==> src/rtl/obf_key_loader_pkg.sv <==
// Shared types and helpers for the c432 key loader and anything that builds key streams for it.
package obf_key_pkg;

    localparam int KEY_W_DEFAULT     = 12;
    localparam int MAX_RETRY_DEFAULT = 3;

    typedef enum logic [2:0] {
        IDLE,
        LOAD,
        CHECK,
        DONE,
        ERROR
    } state_t;

    // Even parity: the bit that makes the total count of ones (key plus parity) even.
    function automatic logic even_parity(input logic [KEY_W_DEFAULT-1:0] v);
        return ^v;
    endfunction

endpackage

==> src/rtl/obf_key_loader_if.sv <==
// Key-storage side handshake and key-gate outputs of the loader.
interface obf_key_loader_if #(
    parameter int KEY_W = obf_key_pkg::KEY_W_DEFAULT
);
    logic             start;
    logic             clear;
    logic             kbit_in;
    logic             kbit_valid;
    logic             kbit_ready;
    logic [KEY_W-1:0] key_out;
    logic             key_valid;
    logic             key_err;
    logic             busy;

    modport master (
        output start, clear, kbit_in, kbit_valid,
        input  kbit_ready, key_out, key_valid, key_err, busy
    );

    modport slave (
        input  start, clear, kbit_in, kbit_valid,
        output kbit_ready, key_out, key_valid, key_err, busy
    );
endinterface

==> src/rtl/obf_key_loader.sv <==
// Serial activation-key loader: shifts in KEY_W bits plus even parity and releases the key
// to the key-gate selects only after a good check; a few bad checks lock it out until reset.
module obf_key_loader
    import obf_key_pkg::*;
#(
    parameter int  KEY_W     = KEY_W_DEFAULT,
    parameter int  MAX_RETRY = MAX_RETRY_DEFAULT,
    localparam int CNT_W     = $clog2(KEY_W + 1)
) (
    input  logic             clk,
    input  logic             rst_n,
    obf_key_loader_if.slave  bus
);

    localparam int              RTY_W = $clog2(MAX_RETRY + 1);
    localparam int              IDX_W = (KEY_W > 1) ? $clog2(KEY_W) : 1;
    localparam logic [CNT_W-1:0] LAST = CNT_W'(KEY_W);

    state_t             state, state_n;
    logic [KEY_W-1:0]   shadow;
    logic [CNT_W-1:0]   bit_cnt;
    logic [RTY_W-1:0]   retry_cnt, retry_inc;
    logic               parity;
    logic [KEY_W-1:0]   key_q;
    logic               key_valid_q, key_err_q, busy_q;
    logic               zeroize, restart, xfer, chk_pass, chk_fail;

    always_ff @(posedge clk or negedge rst_n) begin
        if (!rst_n) state <= IDLE;
        else        state <= state_n;
    end

    always_comb begin
        state_n   = state;
        zeroize   = 1'b0;
        restart   = 1'b0;
        xfer      = 1'b0;
        chk_pass  = 1'b0;
        chk_fail  = 1'b0;
        retry_inc = retry_cnt + 1'b1;
        // clear outranks everything except the lock-out, which only reset leaves
        if (bus.clear && state != ERROR) begin
            zeroize = 1'b1;
            state_n = IDLE;
        end else begin
            case (state)
                IDLE: if (bus.start) begin
                    restart = 1'b1;
                    state_n = LOAD;
                end
                LOAD: if (bus.kbit_valid) begin
                    xfer = 1'b1;
                    if (bit_cnt == LAST) state_n = CHECK;
                end
                CHECK: if (^shadow ^ parity) begin
                    chk_fail = 1'b1;
                    state_n  = (retry_inc == RTY_W'(MAX_RETRY)) ? ERROR : LOAD;
                end else begin
                    chk_pass = 1'b1;
                    state_n  = DONE;
                end
                DONE:    state_n = DONE;
                ERROR:   state_n = ERROR;
                default: state_n = IDLE;
            endcase
        end
    end

    always_ff @(posedge clk or negedge rst_n) begin
        if (!rst_n) begin
            shadow      <= '0;
            bit_cnt     <= '0;
            retry_cnt   <= '0;
            parity      <= 1'b0;
            key_q       <= '0;
            key_valid_q <= 1'b0;
            key_err_q   <= 1'b0;
            busy_q      <= 1'b0;
        end else begin
            if (zeroize) begin
                shadow      <= '0;
                bit_cnt     <= '0;
                retry_cnt   <= '0;
                key_q       <= '0;
                key_valid_q <= 1'b0;
            end
            if (restart || chk_fail) begin
                shadow  <= '0;
                bit_cnt <= '0;
            end
            if (chk_fail) retry_cnt <= retry_inc;
            if (xfer) begin
                if (bit_cnt != LAST) begin
                    shadow[bit_cnt[IDX_W-1:0]] <= bus.kbit_in;
                    bit_cnt                    <= bit_cnt + 1'b1;
                end else begin
                    parity <= bus.kbit_in;
                end
            end
            // key_out only ever moves together with key_valid, so an unverified key never leaks
            if (chk_pass) begin
                key_q       <= shadow;
                key_valid_q <= 1'b1;
            end
            if (state_n == ERROR) begin
                key_q       <= '0;
                key_valid_q <= 1'b0;
            end
            key_err_q <= (state_n == ERROR);
            busy_q    <= (state_n == LOAD) || (state_n == CHECK);
        end
    end

    assign bus.kbit_ready = (state == LOAD);
    assign bus.key_out    = key_q;
    assign bus.key_valid  = key_valid_q;
    assign bus.key_err    = key_err_q;
    assign bus.busy       = busy_q;

endmodule

==> src/flat_wrapper.sv <==
// flat-port wrapper written by rule: the top's interface ports become plain ports
module obf_key_loader_flat import obf_key_pkg::*;
#(
    parameter int  KEY_W     = KEY_W_DEFAULT,
    parameter int  MAX_RETRY = MAX_RETRY_DEFAULT,
    localparam int CNT_W     = $clog2(KEY_W + 1)
)
  (clk, rst_n, bus_start, bus_clear, bus_kbit_in, bus_kbit_valid, bus_kbit_ready, bus_key_out, bus_key_valid, bus_key_err, bus_busy);
  obf_key_loader_if #(.KEY_W(KEY_W)) bus_i ();
  input  logic clk;
  input  logic rst_n;
  input wire logic [$bits(bus_i.start)-1:0] bus_start;
  input wire logic [$bits(bus_i.clear)-1:0] bus_clear;
  input wire logic [$bits(bus_i.kbit_in)-1:0] bus_kbit_in;
  input wire logic [$bits(bus_i.kbit_valid)-1:0] bus_kbit_valid;
  output wire logic [$bits(bus_i.kbit_ready)-1:0] bus_kbit_ready;
  output wire logic [$bits(bus_i.key_out)-1:0] bus_key_out;
  output wire logic [$bits(bus_i.key_valid)-1:0] bus_key_valid;
  output wire logic [$bits(bus_i.key_err)-1:0] bus_key_err;
  output wire logic [$bits(bus_i.busy)-1:0] bus_busy;
  assign bus_i.start = bus_start;
  assign bus_i.clear = bus_clear;
  assign bus_i.kbit_in = bus_kbit_in;
  assign bus_i.kbit_valid = bus_kbit_valid;
  assign bus_kbit_ready = bus_i.kbit_ready;
  assign bus_key_out = bus_i.key_out;
  assign bus_key_valid = bus_i.key_valid;
  assign bus_key_err = bus_i.key_err;
  assign bus_busy = bus_i.busy;
  obf_key_loader #(.KEY_W(KEY_W), .MAX_RETRY(MAX_RETRY)) u_core (.clk(clk), .rst_n(rst_n), .bus(bus_i));
endmodule
==> config.mk <==
export PLATFORM = asap7
export DESIGN_NAME = obf_key_loader_flat
export DESIGN_NICKNAME = d
export VERILOG_FILES = /design/src/rtl/obf_key_loader_pkg.sv /design/src/rtl/obf_key_loader_if.sv /design/src/rtl/obf_key_loader.sv /design/src/flat_wrapper.sv
export SDC_FILE = /design/constraint.sdc
export NUM_CORES = 1
export LEC_CHECK = 0
export BUFFER_PORTS_ARGS = -buffer_cell BUFx2_ASAP7_75t_R
export CORE_MARGIN = 1
export CORE_UTILIZATION = 35
export CORNER = WC
export DETAILED_ROUTE_END_ITERATION = 10
export PLACE_DENSITY = 0.59
export REMOVE_ABC_BUFFERS = 1
export SLEW_MARGIN = 10
export SYNTH_ARGS = -nofsm -noshare
export SYNTH_HDL_FRONTEND = slang
export SYNTH_SLANG_ARGS = --single-unit
export TNS_END_PERCENT = 1
==> constraint.sdc <==
# times in ps, capacitances in fF
create_clock -name clk -period 550 [get_ports clk]
set_input_delay 82.5 -clock clk [delete_from_list [all_inputs] [get_ports clk]]
set_output_delay 82.5 -clock clk [all_outputs]
set_load 2 [all_outputs]
# Word level (Yosys, flattened, before mapping)
# Cells that the tools add are included.
[word_totals]
input_bits = 6
output_inout_bits = 16
wordCells = 74
reg_bits = 37
[classes]
addsub = 2
mux = 39
n_eq_ne = 11
n_bitwise = 2
magnitude_cmp = 2
n_reduce_logical = 9
[op_table]
columns = ["operator", "n"]
rows = [
  ["$mux W12", 7],
  ["$mux W3", 6],
  ["$mux W1", 17],
  ["$mux W4", 4],
  ["$pmux W3 S5", 1],
  ["$bwmux W12", 1],
  ["$reduce_xor A12 Y1", 1],
  ["$eq A3 B2 Y1 const B", 3],
  ["$eq A3 B1 Y1 const B", 2],
  ["$eq A3 B3 Y1 const B", 2],
  ["$lt A4 B5 Y1 const B", 1],
  ["$add A4 B1 Y4 const B", 1],
  ["$demux W1 S4", 1],
  ["$eq A4 B4 Y1 const B", 1],
  ["$ge A4 B1 Y1 const B", 1],
  ["$mux W2", 2],
  ["$ne A4 B4 Y1 const B", 1],
  ["$logic_not A3 Y1", 1],
  ["$ne A3 B3 Y1 const B", 1],
  ["$reduce_bool A3 Y1", 1],
  ["$add A2 B1 Y2 const B", 1],
  ["$eq A2 B2 Y1 const B", 1],
  ["$logic_and A1 B1 Y1", 2],
  ["$logic_or A1 B1 Y1", 2],
  ["4 further kinds", 4],
]

# Logic depth before layout (Yosys ltp)
[depth]
depth_word = 10
depth_mapped = 8
mapped_depth_nobuf = 6

# Worst setup path after synthesis
# OpenSTA, ideal clock, no wires.
[synth_path]
path_kind = "register -> register"
startpoint = "register u_core.shadow[5]"
endpoint = "register u_core.shadow[0]"
setup_ps = 10.9
slack_ps = 71.0
required_time_ps = 539.1
path_buffers = 2
stages_incl_launch_ff = 9
period_less_slack_ps = 479.0
arrival_ps = 468.1
path_cell_list = "DFFASRHQNx1 > XNOR2x1 > XNOR2x2 > XNOR2x1 > XOR2x2 > AOI211x1 > BUFx6f > AO32x1 > BUFx3"
[synth_via]
elab_chain_len = 10
[synth_rtl]
columns = ["element", "line", "rtl"]
rows = [
  ["start, declared", "obf_key_loader.sv:20", "logic [KEY_W-1:0] shadow;"],
  ["start signal, assigned by index", "obf_key_loader.sv:94", "shadow[bit_cnt[IDX_W-1:0]] <= bus.kbit_in;"],
  ["$reduce_xor A12 Y1 (*)", "obf_key_loader.sv:55", "CHECK: if (^shadow ^ parity) begin"],
  ["$xor A1 B1 Y1 (*)", "obf_key_loader.sv:55", ""],
  ["$mux W1 (*)", "obf_key_loader.sv:55", ""],
  ["$mux W1 (*)", "obf_key_loader.sv:46", "case (state)"],
  ["$mux W1 (*)", "obf_key_loader.sv:42", "if (bus.clear && state != ERROR) begin"],
  ["$logic_or A1 B1 Y1 (*)", "obf_key_loader.sv:87", "if (restart || chk_fail) begin"],
  ["$mux W12 (*)", "obf_key_loader.sv:87", ""],
  ["$bwmux W12", "obf_key_loader.sv:94", ""],
  ["$mux W12", "obf_key_loader.sv:93", "if (bit_cnt != LAST) begin"],
  ["$mux W12 (*)", "obf_key_loader.sv:92", "if (xfer) begin"],
]
# Every way passes the cells marked *; elsewhere a longest branch is shown, timed or not.
# A chain may end at the register's enable or synchronous reset.

# Final worst setup path
[layout_path]
startpoint = "register u_core.shadow[3]"
endpoint = "register u_core.key_q[11] (netlist: u_core.bus.key_out[11])"
[layout_via]
elab_chain_len = 7
elab_cells_between_ends = 12
classes_between = "eq/ne: 1; mux: 8; bitwise: 1; reduce/logical: 2"
[layout_rtl]
columns = ["element", "line", "rtl"]
rows = [
  ["$reduce_xor A12 Y1 (*)", "obf_key_loader.sv:55", ""],
  ["$xor A1 B1 Y1 (*)", "obf_key_loader.sv:55", ""],
  ["$mux W3 / $mux W1 (equally long branches)", "obf_key_loader.sv:55", ""],
  ["$pmux W3 S5 / $mux W1 (equally long branches)", "obf_key_loader.sv:46", ""],
  ["$mux W3 / $mux W1 (equally long branches)", "obf_key_loader.sv:42", ""],
  ["$eq A3 B3 Y1 / $mux W12 (equally long branches)", "obf_key_loader.sv:105, obf_key_loader.sv:101", ""],
  ["$reduce_bool A3 Y1 (no line) / $mux W12 (equally long branches)", "--", ""],
  ["end signal, assigned", "obf_key_loader.sv:102", "key_q <= shadow;"],
  ["end, declared", "obf_key_loader.sv:24", "logic [KEY_W-1:0] key_q;"],
]
# Marks and branches as above.

==> qor.txt <==
Synthesis-to-layout area growth: 14.1%
Post-synthesis cell area: 29.6 µm²
CTS clk-pin slew, worst paths: 54 ps
Wire length per cell: 1.72 µm
Seq cells post-synth: 36
WP data arrival: 579 ps
Die Height: 11.2 µm
Pin slew with the least headroom to its limit: 264 ps
H-tree depth: 2
Synth area leader: DFFASRHQNx1
Total I/O pin count: 22
Slowest stage delay, CP: 127 ps
# nets final: 247
Via density: 6.07
Crit path time final: 509 ps
P per Cell Area: 2470 mW/mm²
# Post-CTS Setup Buffers: 0
Die Footprint: 125 µm²
Design area: 33.8 µm²
Via Count: 1871
Hold buffers post-CTS: 0
CTS max path bufs: 2
Worst Skew: 8.64 ps
Setup crit start: u_core.shadow[3]
Reg2reg start: u_core.shadow[3]
Post-cts sizing count: 0
Placed inst area: 33.1 µm²
Mapped Avg Cell Area: 0.151 µm²
Crit Path Category: reg2reg
RePlAce Congestion: 0.510
RSZ-0062 raised after global routing: no
Final WL: 529 µm
Max-slew violation count: 0
Worst-path maximum fanout: 13
Antenna viol nets, final: 0
Final Non-Filler Cells: 308
Filler cell count: 418
CP required: 619 ps
Post-synth top area share: 46.0%
Post-DP HPWL: 381 µm
Worst setup EP type: flop
Most frequent cells in the layout: 36 x DFFASRHQNx1, 36 x TIEHIx1, 29 x BUFx2
Number of library cell types mapped by synthesis: 29
Hold crit path type: in2async
# diodes: 0
Slowest cell on crit path: DFFASRHQNx1
Crit-path cells: XNOR2x1, XNOR2x2, XNOR2x1, XNOR2x2, NAND2x1, OAI22x1
Final setup viols: 0
Share of layout cells above drive strength 1: 22.3%
Crit path launch type: flop
CP delay by family, top: XOR/XNOR gates
Total CTS buffers: 5
Placed cells: 300
Iteration-0 DRC Markers: 35
Final Cycle Share: 92.6%
Slew headroom: 17.6%
Root buf cell: BUFx2
Yosys warns: 1
Multi-input gate area: 13.1 µm²
Top cells by area, synth: DFFASRHQNx1 46%, OAI22x1 5.9%, AO32x1 5.1%
Register area: 13.6 µm²
Worst path bufs/invs: 0
CTS tree: done
Sum of negative setup slack: 0 ps
Sequential area share after synthesis: 46.0%
Max-Cap Viols: 0
Site Rows: 33
Die width: 11.2 µm
Max Clock Freq: 1960 MHz
Initial cell density of the core: 36.5%
Clock latency on the worst-skew pair: 80 ps
Number of global-route vias before repair: 1739
Status: finished clean
Global route overflow: 0
Total GRT Usage: 5.49%
Core ar.: 81.3 µm²
Hold violation count in the final report: 0
Post-Syn Instances: 196
Max VDD drop: 859 µV
Cell leakage power: 0.340 µW
I/O Buffers: 21
TritonRoute pass-1 iters: 2
Global-route wire length before repair: 866 µm
Largest net degree at the start of global routing: 37
CTS Sinks: 36
Drt drc: 0
==> per-stage QoR <==
stage	utilization (%)	total power (µW)	worst slack [ps]	hold slack, ps
3_5_place_dp	40.7	48.8	45.8	84.0
3_3_place_gp	40.7	48.7	51.5	83.6
6_report	41.6	83.7	40.6	41.0
2_1_floorplan	-	44.9	81.4	54.3
4_1_cts	41.6	84.8	39.4	44.0
5_1_grt	41.6	87.6	22.1	43.4
==> flip-flops by register name, summed over array words and instances (netlist names) <==
register and count:
u_core.bit_cnt 4, u_core.bus.busy 1, u_core.bus.key_err 1, u_core.bus.key_out 12, u_core.bus.key_valid 1, u_core.parity 1, u_core.retry_cnt 2, u_core.shadow 12
u_core.state 2
==> cell families after synthesis <==
group           share of synthesized area [%]
other cells                             0.148
simple gates                             12.1
xor+xnor                                 8.02
flops                                    46.0
buf+inv                                  9.59
compound gates                           24.2
==> power by group <==
part / internal, µW / switching, µW / total, µW
clock network: 14.7 / 21.5 / 36.1
logic: 3.88 / 8.06 / 12.2
registers: 34.4 / 0.864 / 35.4
total: 53.0 / 30.4 / 83.7
==> cells in the mapped netlist <==
cell,number
AND2x2,8
NOR2x1,5
AND4x1,3
DFFASRHQNx1,36
NAND2x1,4
OA211x2,3
AOI211x1,1
TIEHIx1,1
AO32x1,13
AND3x1,12
INVx1,25
XOR2x1,2
XOR2x2,2
XNOR2x1,7
BUFx3,10
OR3x1,4
AOI221x1,1
AOI21x1,13
OR2x2,2
BUFx6f,1
XNOR2x2,3
OAI21x1,3
OR4x1,2
BUFx2,10
OA21x2,4
AO22x1,1
OAI22x1,12
AO21x1,7
AO221x1,1
==> final timing paths <==
kind	endpoint	slack [ps]	cells past startpoint
max	u_core.bus.key_out[11]	41	6
min reg2reg	u_core.bus.key_valid	82	1
max reg2reg	u_core.bus.key_out[11]	41	6
min	u_core.shadow[11]	41	1
min in group clk	u_core.shadow[7]	54	2
max in group asynchronous	u_core.retry_cnt[0]	450	1
==> per-layer routing <==
metal | routed length [µm] | GRT usage, % | vias to the layer above
M1 | - | - | 712
M2 | 210 | 12.8 | 1063
M3 | 257 | 10.4 | 77
M4 | 38 | 1.40 | 19
M5 | 22 | 2.29 | 0
M6 | 0 | 0 | 0
M7 | 0 | 0 | -
==> cell type report <==
cell class                 count  share of cell area [%]
multi-input combinational    113                    38.7
inverter                      25                    3.23
clock inverter                 2                   0.474
sequential                    36                    40.3
clock buffer                   6                    1.68
timing repair buffer          24                    5.17
tie                           36                    4.66
tap                           66                    5.69
(Power assumes the default switching activity.)
